===== config.mk =====
export PLATFORM = asap7
export DESIGN_NAME = stream_fork
export DESIGN_NICKNAME = d
export VERILOG_FILES = /design/src/rtl/stream_fork_pkg.sv /design/src/rtl/stream_fork_fifo.sv /design/src/rtl/stream_fork.sv
export SDC_FILE = /design/constraint.sdc
export NUM_CORES = 1
export LEC_CHECK = 0
export BUFFER_PORTS_ARGS = -buffer_cell BUFx2_ASAP7_75t_R
export CAP_MARGIN = 20
export CORE_ASPECT_RATIO = 0.9
export CORE_MARGIN = 2
export CORE_UTILIZATION = 55
export CORNER = WC
export DETAILED_ROUTE_END_ITERATION = 10
export GPL_TIMING_DRIVEN = 0
export PLACE_DENSITY_LB_ADDON = 0.05
export SLEW_MARGIN = 10
export SYNTH_ARGS = -nofsm -noshare
export SYNTH_HDL_FRONTEND = slang
export SYNTH_SLANG_ARGS = --single-unit

===== constraint.sdc =====
# times in ps, capacitances in fF
create_clock -name clk -period 460 [get_ports clk]
set_clock_uncertainty 10 [all_clocks]
set_input_delay 92 -clock clk [delete_from_list [all_inputs] [get_ports clk]]
set_output_delay 92 -clock clk [all_outputs]
set_load 10 [all_outputs]

===== src/rtl/stream_fork_pkg.sv =====
// Shared helpers for stream_fork: log2 and derived pointer/count widths.
// Widths are functions of the depth because the depth is a module parameter.
package stream_fork_pkg;

   function automatic int unsigned clog2(input int unsigned v);
      int unsigned r;
      r = 0;
      for (int i = 0; i < 32; i++) begin
         if ((64'd1 << i) < 64'(v)) r = i + 1;
      end
      return r;
   endfunction

   function automatic bit is_pow2(input int unsigned v);
      return (v != 0) && ((v & (v - 1)) == 0);
   endfunction

   // Depth 1 still needs a one-bit pointer so the storage index is legal.
   function automatic int unsigned ptr_w(input int unsigned d);
      return (clog2(d) == 0) ? 1 : clog2(d);
   endfunction

   function automatic int unsigned cnt_w(input int unsigned d);
      return clog2(d) + 1;
   endfunction

endpackage


===== src/rtl/stream_fork_fifo.sv =====
// Single-channel W x D FIFO for stream_fork. With STREAM_FORK_BYPASS_EN defined,
// an empty FIFO passes the incoming beat straight to its master port.
module stream_fork_fifo
   import stream_fork_pkg::*;
#(
   parameter int unsigned W = 8,
   parameter int unsigned D = 2
) (
   input  logic         clk,
   input  logic         rst_n,
   input  logic         push,
   input  logic [W-1:0] push_dat,
   output logic         full,
   input  logic         m_rdy,
   output logic         m_stb,
   output logic [W-1:0] m_dat
);

   localparam int unsigned PW = ptr_w(D);
   localparam int unsigned CW = cnt_w(D);

   if (!is_pow2(D)) begin : g_depth_chk
      $error("stream_fork_fifo: D must be a power of two");
   end

   logic [PW-1:0] wr_ptr_q, rd_ptr_q;
   logic [CW-1:0] cnt_q;
   logic [W-1:0]  mem_q [D];
   logic          empty, wr, rd;

   assign empty = (cnt_q == '0);
   assign full  = (cnt_q == CW'(D));

   always_comb begin
      m_stb = ~empty;
      m_dat = mem_q[rd_ptr_q];
      wr    = push;
      rd    = ~empty & m_rdy;
`ifdef STREAM_FORK_BYPASS_EN
      // A beat consumed in the cycle it arrives never touches storage.
      if (empty) begin
         m_stb = push;
         m_dat = push_dat;
         wr    = push & ~m_rdy;
      end
`endif
   end

   always_ff @(posedge clk or negedge rst_n) begin
      if (!rst_n) begin
         wr_ptr_q <= '0;
         rd_ptr_q <= '0;
         cnt_q    <= '0;
         for (int i = 0; i < int'(D); i++) mem_q[i] <= '0;
      end else begin
         if (wr) begin
            mem_q[wr_ptr_q] <= push_dat;
            wr_ptr_q        <= (wr_ptr_q == PW'(D - 1)) ? '0 : wr_ptr_q + PW'(1);
         end
         if (rd) begin
            rd_ptr_q <= (rd_ptr_q == PW'(D - 1)) ? '0 : rd_ptr_q + PW'(1);
         end
         cnt_q <= cnt_q + CW'(wr) - CW'(rd);
      end
   end

endmodule


===== src/rtl/stream_fork.sv =====
// Fans one slave stream out to N buffered master channels under a destination mask.
// Optional zero-latency bypass on empty channels: define STREAM_FORK_BYPASS_EN.
module stream_fork
   import stream_fork_pkg::*;
#(
   parameter int unsigned W = 8,
   parameter int unsigned N = 2,
   parameter int unsigned D = 2
) (
   input  logic           clk,
   input  logic           rst_n,
   input  logic           s_stb,
   input  logic [N-1:0]   s_msk,
   input  logic [N*W-1:0] s_dat,
   output logic           s_rdy,
   input  logic [N-1:0]   m_rdy,
   output logic [N-1:0]   m_stb,
   output logic [N*W-1:0] m_dat
);

   logic [N-1:0] full;
   logic [N-1:0] push;

   // All-or-nothing: every selected channel must have room; m_rdy is never consulted.
   assign s_rdy = &(~s_msk | ~full);
   assign push  = {N{s_stb & s_rdy}} & s_msk;

   for (genvar g = 0; g < N; g++) begin : g_chan
      stream_fork_fifo #(
         .W (W),
         .D (D)
      ) u_fifo (
         .clk      (clk),
         .rst_n    (rst_n),
         .push     (push[g]),
         .push_dat (s_dat[g*W +: W]),
         .full     (full[g]),
         .m_rdy    (m_rdy[g]),
         .m_stb    (m_stb[g]),
         .m_dat    (m_dat[g*W +: W])
      );
   end

endmodule


==> impl_metrics.py, run 1 <==
metrics = {
    "status": {
        "status": "finished clean",
    },
    "sta": {
        "period_share_pct": 97.73,
        "rsz0062_at_grt": "yes",
        "max_slew_margin_pct": 37.53,
        "hold_violations": 0,
        "timing_max_transition_violations_final": 0,
        "fin_crit_ps": 449.6,
        "tightest_slew_ps": 199.9,
        "worst_slack_ps": 10.44,
        "max_freq_ghz": 2.224,
        "setup_violations": 0,
    },
    "detailed_routing": {
        "wl_um": 629,
        "vias": 2299,
        "ant_nets": 0,
        "drtPass1Iterations": 4,
        "vias_per_cell": 6.180,
        "wl_per_cell_um": 1.691,
        "drt_iter0_markers": 25,
        "drc": 0,
    },
    "floorplanning": {
        "core_area_um2": 53.22,
        "chipWidth_um": 11.96,
        "fp.dieH_um": 11.16,
        "start_util_pct": 58.93,
        "row_count": 25,
        "io_pins": 42,
        "dieArea_um2": 133.5,
    },
    "worst_setup_path": {
        "cp_common_cell": "BUFx6f",
        "cp-start-kind": "flip-flop",
        "critPathCaptureType": "output port",
        "cp.arrival_ps": 348,
        "crit_buf_inv": 3,
        "path_max_fanout": 10,
        "critPathKind": "flip-flop to output port",
        "crit_slowest_cell": "DFFASRHQNx1",
        "cp_cell_sequence": "BUFx6f, BUFx4f, NAND2x1, OA21x2, BUFx6f",
        "cp_slowest_stage_delay_ps": 102,
        "cp.required_ps": 358,
        "crit_family": "buffers and inverters",
    },
    "finish": {
        "stdcell_area_um2": 40.49,
        "syn_to_final_growth_pct": 29.10,
        "layout_commonest_cell": "BUFx2",
        "num_antenna_cells": 0,
        "nets": 344,
        "final_cell_mix": "41 x BUFx2, 40 x DFFASRHQNx1, 40 x TIEHIx1",
        "drive_gt1_share_pct": 43.17,
    },
    "power_and_ir_drop": {
        "irDropWorstVdd_v": 0.003921,
        "power.leakage_uw": 0.3859,
        "p_per_area_nw_per_um2": 14230,
        "total_power_uw": 576.4,
    },
    "clocking": {
        "insertion_delay_ps": 78,
        "cts_tree": "done",
        "cts_inserted_buffers": 5,
        "htreeDepth": 2,
        "cts-root-buf": "BUFx2",
        "cts.clk_slew.worst_paths_ps": 54,
        "clock_sinks": 40,
        "cts_hold_buf": 0,
        "cts_buffer_depth": 2,
    },
    "logic_synthesis": {
        "yosys_warnings": 1,
        "synth_seq_cells": 40,
        "ys.flop_type": "DFFASRHQNx1",
        "synth_cell_type_count": 25,
        "synth.area.top_cells": "DFFASRHQNx1 48%, OA21x2 10%, NAND2x1 5.6%",
        "ys_seq_area_share_pct": 48.35,
        "synth.avg_cell_area_um2": 0.1419,
        "syn_inst": 221,
        "netlist_area_um2": 31.36,
        "yosys.area.top_type": "DFFASRHQNx1",
        "yosys.area.top_type_share_pct": 48.35,
        "async_flop_share_pct": 100.0,
    },
    "grt": {
        "grt.overflow.total": 0,
        "grt_pass1_wl_um": 998,
        "grt_max_degree": 41,
        "track_usage_pct": 5.765,
        "first_global_vias": 2031,
    },
    "placed_design": {
        "dp_slack_ps": 14.30,
        "dpl_cell_area_um2": 37.51,
        "dpl.hpwl_um": 457.7,
        "globalplace.congestion": 0.5461,
        "numPortBuffers": 41,
    },
    "worst_hold_path": {
        "hp-class": "input port to async pin",
    },
    "flow_run": {
        "max-cap-violations": 0,
    },
}
-- area by class of cell --
| type | instances | area (um^2) |
|---|---|---|
| flip-flops and latches | 40 | 15.16 |
| multi-input cells | 131 | 13.38 |
| fillers | 282 | 12.73 |
| repair buffers | 54 | 5.016 |
| tie cells | 40 | 1.750 |
| inverters | 35 | 1.575 |
| plain buffers | 14 | 1.458 |
| well taps | 50 | 1.458 |
| clock buffers | 8 | 0.6853 |
-- through the flow --
stage          setup TNS [ps]  hold slack (ps)  util (%)  cells
4_1_cts                     0            35.33     74.36    365
6_report                    0            8.364     76.08    372
5_1_grt                -3.721            5.155     76.08    372
3_3_place_gp                0            95.07     70.49    351
3_5_place_dp                0            95.30     70.49    351
2_1_floorplan               0            53.75         -    260
-- logic make-up (layout without fill, tap and decap cells) --
kind of cell / after synthesis / in the layout / synth area share, %
AND/OR/NAND/NOR: 66 / 66 / 19.29
AO/OA/AOI/OAI: 59 / 59 / 20.32
buffers and inverters: 49 / 111 / 8.833
flip-flops: 40 / 40 / 48.35
XOR/XNOR: 6 / 6 / 3.068
other: 1 / 40 / 0.1395
-- what timing repair did --
item                                    in CTS  in global routing
setup buffers                                6                  5
pin swaps                                    0                  1
resized for setup                           32                  7
endpoints found under the setup margin      18                 17
-- state kept, by name, indices dropped and copies added, names as in the netlist --
name / flops
g_chan.u_fifo.wr_ptr_q: 2
g_chan.u_fifo.cnt_q: 4
g_chan.u_fifo.mem_q: 32
g_chan.u_fifo.rd_ptr_q: 2
-- Yosys cell counts (2+ instances only) --
master,number
AND2x2,2
AND2x4,2
AND3x1,18
AO21x1,2
AO21x2,16
AOI221x1,2
BUFx2,10
BUFx3,2
BUFx6f,2
DFFASRHQNx1,40
INVx1,34
NAND2x1,20
NAND2x2,2
NOR2x1,4
OA21x2,32
OAI21x1,4
OR3x1,16
XNOR2x2,6
-- power by group --
| group | switching (uW) | total (uW) | internal [uW] | leakage (uW) |
|---|---|---|---|---|
| clock network | 24.4 | 42.1 | 17.7 | 0.00990 |
| logic | 215 | 378 | 163 | 0.278 |
| registers | 18.4 | 156 | 138 | 0.0979 |
-- worst register-to-register path, stage delays in order, from the launching register on --
cell         delay [ps]
DFFASRHQNx1          97
BUFx6f               35
AND2x4               30
BUFx2                26
AOI221x1             87
NAND2x2              74
AO21x2               49
-- final timing paths --
kind	to	depth (start not counted)	startpoint	slack, ps
worst max-delay path	m_dat[14]	5	g_chan[1].u_fifo.rd_ptr_q	10
max in group asynchronous	g_chan[0].u_fifo.mem_q[8]	3	rst_n	291
worst min register to register	g_chan[0].u_fifo.mem_q[0]	2	g_chan[0].u_fifo.mem_q[0]	95
min in group clk	g_chan[0].u_fifo.cnt_q[1]	3	m_rdy[0]	38
worst max register to register	g_chan[0].u_fifo.mem_q[14]	6	g_chan[1].u_fifo.cnt_q[0]	27
worst min-delay path	g_chan[1].u_fifo.cnt_q[1]	1	rst_n	8
-- metal layers --
layer | global-route usage (%) | vias up | wire length (um)
M3 | 10.99 | 153 | 302
M2 | 12.86 | 1239 | 224
M6 | 0 | 0 | 0
M4 | 2.045 | 28 | 69
M7 | 0 | - | 0
M5 | 2.287 | 0 | 33
M1 | - | 879 | -
No activity file was read; power rests on OpenSTA's default activity.
==> run 2: changes to the inputs <==
--- a/config.mk
+++ b/config.mk
@@ -11,6 +11,7 @@
 export CORE_MARGIN = 2
 export CORE_UTILIZATION = 55
 export CORNER = WC
+export CTS_CLUSTER_DIAMETER = 30
 export DETAILED_ROUTE_END_ITERATION = 10
 export GPL_TIMING_DRIVEN = 0
 export PLACE_DENSITY_LB_ADDON = 0.05
==> constraint.sdc (replaced) <==
# times in ps, capacitances in fF
create_clock -name clk -period 440 [get_ports clk]
set_clock_uncertainty 10 [all_clocks]
set_input_delay 88 -clock clk [delete_from_list [all_inputs] [get_ports clk]]
set_output_delay 88 -clock clk [all_outputs]
set_load 10 [all_outputs]
==> run 2 against run 1 <==
The run now ends with negative setup slack unresolved. Critical path depth stayed put. Combinational power is 17% higher. Setup slack worse by 11 ps. Routed wire length is 4.1% higher. Hold slack worse by 4.8 ps. Non-clock buffer count is 8 higher. Critical endpoint unchanged. Highest routed layer unchanged.
==> impl_metrics.py, run 2 (same netlist as run 1, synthesis figures left out) <==
metrics = {
    "clocking": {
        "cts_hold_buf": 0,
        "htreeDepth": 2,
        "clock_sinks": 40,
        "cts_tree": "done",
        "insertion_delay_ps": 78,
        "cts.clk_slew.worst_paths_ps": 53,
        "cts_buffer_depth": 2,
        "cts-root-buf": "BUFx2",
        "cts_inserted_buffers": 5,
    },
    "floorplanning": {
        "dieArea_um2": 133.5,
        "chipWidth_um": 11.96,
        "row_count": 25,
        "core_area_um2": 53.22,
        "fp.dieH_um": 11.16,
        "io_pins": 42,
        "start_util_pct": 58.93,
    },
    "status": {
        "status": "complete, but fails checks",
        "violations": "negative setup slack",
    },
    "detailed_routing": {
        "drc": 0,
        "drt_iter0_markers": 47,
        "drtPass1Iterations": 3,
        "wl_per_cell_um": 1.724,
        "ant_nets": 0,
        "wl_um": 655,
        "vias": 2370,
        "vias_per_cell": 6.237,
    },
    "finish": {
        "layout_commonest_cell": "BUFx2",
        "regMostFlops": "g_chan.u_fifo.mem_q",
        "drive_gt1_share_pct": 46.97,
        "reg_top3": "g_chan.u_fifo.mem_q x32, g_chan.u_fifo.cnt_q x4",
        "fin_cells": 380,
        "stdcell_area_um2": 42.81,
        "num_antenna_cells": 0,
        "final_cell_mix": "42 x BUFx2, 40 x DFFASRHQNx1, 40 x TIEHIx1",
        "fin_util_pct": 80.44,
        "nets": 352,
        "syn_to_final_growth_pct": 36.49,
        "largest_reg_flops": 32,
        "nFillCells": 246,
    },
    "sta": {
        "setup_tns_ps": -0.4128,
        "setup_violations": 1,
        "timing_max_transition_violations_final": 0,
        "period_share_pct": 100.1,
        "hold_violations": 0,
        "tightest_slew_ps": 125.5,
        "fin_crit_ps": 440.4,
        "max_freq_ghz": 2.271,
        "worst_slack_ps": -0.4128,
        "max_slew_margin_pct": 60.77,
        "rsz0062_at_grt": "yes",
    },
    "grt": {
        "grt.overflow.total": 0,
        "grt_pass1_wl_mm": 1.000,
        "track_usage_pct": 5.770,
        "grt_max_degree": 41,
        "first_global_vias": 2045,
    },
    "worst_setup_path": {
        "path_max_fanout": 10,
        "worstReg2RegStart": "g_chan[1].u_fifo.cnt_q[0]",
        "cp.arrival_ps": 342,
        "critPathCaptureType": "output port",
        "crit_start": "g_chan[1].u_fifo.rd_ptr_q",
        "critPathKind": "flip-flop to output port",
        "cp-start-kind": "flip-flop",
        "cp.required_ps": 342,
    },
    "placed_design": {
        "placed_cells": 351,
        "numPortBuffers": 41,
        "globalplace.congestion": 0.5461,
        "dpl.hpwl_um": 457.7,
        "dp_slack_ps": -5.696,
        "dpl_cell_area_um2": 37.51,
    },
    "worst_hold_path": {
        "hp-class": "input port to async pin",
    },
    "power_and_ir_drop": {
        "irDropWorstVdd_v": 0.003939,
        "p_per_area_nw_per_um2": 15250,
        "power.leakage_uw": 0.4329,
    },
    "flow_run": {
        "max-cap-violations": 0,
    },
}
-- run 2: cell types whose count changed in the layout (fill, tap and decap cells not counted) --
| cell | previous run | this run |
|---|---|---|
| NAND2x1 | 20 | 12 |
| BUFx6f | 16 | 27 |
| NAND2x2 | 2 | 10 |
| BUFx12f | 0 | 3 |
| BUFx3 | 15 | 8 |
| BUFx2 | 41 | 42 |
-- run 2: final cells by class --
cell class / instances / area (um^2) / share of cell area (%)
timing repair buffer: 62 / 6.605 / 15.43
inverter: 35 / 1.575 / 3.678
multi-input combinational: 131 / 13.85 / 32.36
sequential: 40 / 15.16 / 35.42
clock buffer: 8 / 0.6853 / 1.601
buffer: 14 / 1.720 / 4.019
tie: 40 / 1.750 / 4.087
tap: 50 / 1.458 / 3.406
-- run 2: report_power, final --
part	internal, uW	switching (uW)	total [uW]	leakage [uW]
Sequential	144	22.5	166	0.0979
Clock	18.5	25.4	43.8	0.00990
Combinational	206	237	443	0.325
-- run 2: final timing paths --
check | end | slack, ps | cells past startpoint
max reg2reg | g_chan[0].u_fifo.mem_q[4] | 43 | 6
min reg2reg | g_chan[0].u_fifo.mem_q[0] | 95 | 2
min in group clk | g_chan[0].u_fifo.cnt_q[1] | 35 | 3
max | m_dat[14] | -0.4 | 5
min | g_chan[1].u_fifo.cnt_q[1] | 4 | 1
max in group asynchronous | g_chan[0].u_fifo.mem_q[8] | 274 | 3
-- run 2: layer usage --
layer  routed length [um]  track usage [%]
M7                      0                0
M6                      0                0
M5                     34            2.318
M4                     66            2.106
M3                    319            10.92
M2                    234            12.89
-- run 2: worst max-delay path: stages, from the launching register on --
cell and delay [ps]:
DFFASRHQNx1 102, BUFx6f 41, BUFx12f 31, NAND2x1 17
OA21x2 36, BUFx6f 33
-- run 2: stage by stage --
| step | hold WS [ps] | power [uW] |
|---|---|---|
| after floorplan | 49.75 | 457.9 |
| after global placement | 95.07 | 512.9 |
| after detailed placement | 95.30 | 516.1 |
| after CTS | 31.33 | 610.8 |
| after global routing | 1.155 | 671.3 |
| final | 3.530 | 652.9 |
-- run 2: timing repair --
action                                  4_1_cts  5_1_grt
setup buffers                                11        7
gates cloned                                  0        1
resized for setup                            46       30
pin swaps                                     1        0
endpoints found under the setup margin       35       35
==> run 3: changes to the inputs <==
--- a/config.mk
+++ b/config.mk
@@ -9,12 +9,14 @@
 export CAP_MARGIN = 20
 export CORE_ASPECT_RATIO = 0.9
 export CORE_MARGIN = 2
-export CORE_UTILIZATION = 55
+export CORE_UTILIZATION = 35
 export CORNER = WC
 export CTS_CLUSTER_DIAMETER = 30
 export DETAILED_ROUTE_END_ITERATION = 10
+export GPL_ROUTABILITY_DRIVEN = 0
 export GPL_TIMING_DRIVEN = 0
 export PLACE_DENSITY_LB_ADDON = 0.05
+export SETUP_SLACK_MARGIN = 40.0
 export SLEW_MARGIN = 10
 export SYNTH_ARGS = -nofsm -noshare
 export SYNTH_HDL_FRONTEND = slang
==> run 3 against run 2 <==
Clock-buffer cell count is the same. Critical path depth is the same. Clock power grew 3%. Sequential share of layout area shrank 1.9 points. Sequential power is essentially flat. Critical endpoint is now s_rdy. Core utilization shrank 27 points. Fmax is essentially flat. Setup slack is essentially flat. Non-clock buffer count grew 11. Routed wire length grew 9.0%. The run still ends with negative setup slack unresolved.
==> impl_metrics.py, run 3 (same netlist as run 1, synthesis figures left out) <==
metrics = {
    "status": {
        "status": "complete, but fails checks",
        "violations": "negative setup slack",
    },
    "placed_design": {
        "numPortBuffers": 41,
        "placed_cells": 365,
        "dpl.hpwl_um": 471.8,
    },
    "detailed_routing": {
        "wl_per_cell_um": 1.763,
        "drt_iter0_markers": 66,
        "wl_um": 714,
        "vias": 2379,
        "drc": 0,
        "dr_wl_m3_um": 321,
        "wl_m2_um": 301,
        "vias_per_cell": 5.874,
        "ant_nets": 0,
        "wl_m4_um": 55,
        "drtPass1Iterations": 4,
    },
    "finish": {
        "drive_gt1_share_pct": 51.61,
        "nets": 363,
        "regMostFlops": "g_chan.u_fifo.mem_q",
        "nFillCells": 507,
        "num_antenna_cells": 0,
        "final_cell_mix": "48 x BUFx2, 40 x DFFASRHQNx1, 40 x TIEHIx1",
        "fin_cells": 405,
        "syn_to_final_growth_pct": 44.35,
        "reg_top3": "g_chan.u_fifo.mem_q x32, g_chan.u_fifo.cnt_q x4",
        "largest_reg_flops": 32,
        "layout_commonest_cell": "BUFx2",
    },
    "power_and_ir_drop": {
        "switching_share_pct": 42.95,
        "power.leakage_uw": 0.4673,
        "total_power_uw": 686.2,
        "irDropWorstVdd_v": 0.005143,
        "p_comb_share_pct": 68.9,
        "p_clk_share_pct": 6.5,
        "switchingPower_uw": 294.7,
        "p_per_area_nw_per_um2": 15160,
        "p_int_uw": 391.0,
        "power_frac_seq_pct": 24.6,
    },
    "clocking": {
        "cts_tree": "done",
        "cts.clk_slew.worst_paths_ps": 57,
        "clock_sinks": 40,
        "cts-root-buf": "BUFx2",
        "cts_buffer_depth": 2,
        "htreeDepth": 2,
        "insertion_delay_ps": 80,
        "cts_inserted_buffers": 5,
    },
    "sta": {
        "whs_ps": 15.33,
        "rsz0062_at_grt": "yes",
        "timing_max_transition_violations_final": 0,
        "fin_crit_ps": 440.4,
        "period_share_pct": 100.1,
        "hold_violations": 0,
        "setup_tns_ps": -0.4224,
        "setup_violations": 1,
        "max_slew_margin_pct": 69.97,
        "worst_slack_ps": -0.4224,
        "tightest_slew_ps": 96.10,
        "max_freq_ghz": 2.271,
    },
    "grt": {
        "first_global_vias": 2169,
        "grt.overflow.total": 0,
        "grt_pass1_wl_mm": 1.105,
        "grt_max_degree": 41,
        "track_usage_pct": 4.752,
    },
    "worst_setup_path": {
        "path_max_fanout": 4,
        "critPathKind": "flip-flop to output port",
        "cp-start-kind": "flip-flop",
        "critPathCaptureType": "output port",
        "cp.required_ps": 342,
        "rrSetupSlack_ps": 46,
        "cp.arrival_ps": 342,
        "cp_slowest_stage_delay_ps": 101,
        "cp_common_cell": "BUFx6f",
        "crit_slowest_cell": "DFFASRHQNx1",
        "cp_cell_sequence": "BUFx6f, AND2x4, AO32x1, INVx1, BUFx6f",
    },
    "floorplanning": {
        "chipWidth_um": 13.98,
        "core_area_um2": 85.38,
        "row_count": 32,
        "dieArea_um2": 181.4,
        "io_pins": 42,
        "fp.dieH_um": 12.98,
        "start_util_pct": 36.73,
    },
    "flow_run": {
        "max-cap-violations": 0,
    },
    "worst_hold_path": {
        "hp-class": "input port to async pin",
    },
}
-- run 3: cell types whose count changed in the layout (fill, tap and decap cells not counted) --
cell	delta
AO221x1	-1
AO221x2	+1
BUFx10	+1
BUFx2	+6
BUFx3	-5
BUFx6f	+9
NAND2x1	-7
NAND2x2	+7
NOR2x1	-2
NOR2x2	+2
-- run 3: path summary, 6_finish.rpt --
kind | start | to | cells after the start
worst max-delay path | g_chan[1].u_fifo.cnt_q[0] | s_rdy | 5
worst min-delay path | rst_n | g_chan[0].u_fifo.mem_q[6] | 2
worst max register to register | g_chan[1].u_fifo.cnt_q[0] | g_chan[0].u_fifo.cnt_q[1] | 7
worst min register to register | g_chan[1].u_fifo.mem_q[6] | g_chan[1].u_fifo.mem_q[6] | 2
max in group asynchronous | rst_n | g_chan[1].u_fifo.mem_q[3] | 4
min in group clk | m_rdy[1] | g_chan[1].u_fifo.cnt_q[1] | 3
-- run 3: layout make-up --
class,instances,area (um^2),share of cell area [%]
Sequential cell,40,15.16,33.49
Multi-Input combinational cell,131,14.39,31.79
Timing Repair Buffer,73,7.975,17.62
Buffer,14,1.866,4.122
Tap cell,64,1.866,4.122
Tie cell,40,1.750,3.865
Inverter,35,1.575,3.478
Clock buffer,8,0.6853,1.514
-- run 3: layer usage --
layer | part of all wire, % | global-route usage, % | up-vias
M7 | 0 | 0 | -
M6 | 0 | 0 | 0
M1 | - | - | 917
M2 | 42 | 10.86 | 1326
M5 | 5.0 | 1.924 | 0
M3 | 45 | 8.756 | 106
M4 | 7.7 | 1.759 | 30
-- run 3: repair_timing --
item	4_1_cts	5_1_grt
resized for setup	89	23
hold buffers	0	1
endpoints found under the hold margin	0	12
setup buffers	22	4
endpoints found under the setup margin	39	37
gates cloned	0	3
pin swaps	2	3
-- run 3: critical path: cells and delay by family, from the launching register on --
kind                   cells  cell delay, ps
DFF                        1             101
buffers and inverters      3              90
AOI/OAI and AO/OA          1              43
and+or+nand+nor            1              27
-- run 3: power groups by stage --
stage | combinational (uW) | clock [uW] | sequential (uW)
after detailed placement | 351 | 0 | 167
after global routing | 491 | 48.2 | 171
final | 473 | 44.9 | 169
after floorplan | 293 | 0 | 165
after global placement | 350 | 0 | 166
after CTS | 452 | 46.2 | 165
-- run 3: metrics by stage --
step	utilization, %	worst slack, ps	area [um^2]
global placement	44.42	-14.51	37.92
finish	53.02	-0.4224	45.27
floorplan	-	41.82	33.07
global route	53.02	-15.29	45.27
CTS	50.70	-3.867	43.29
detailed placement	44.42	-13.39	37.92
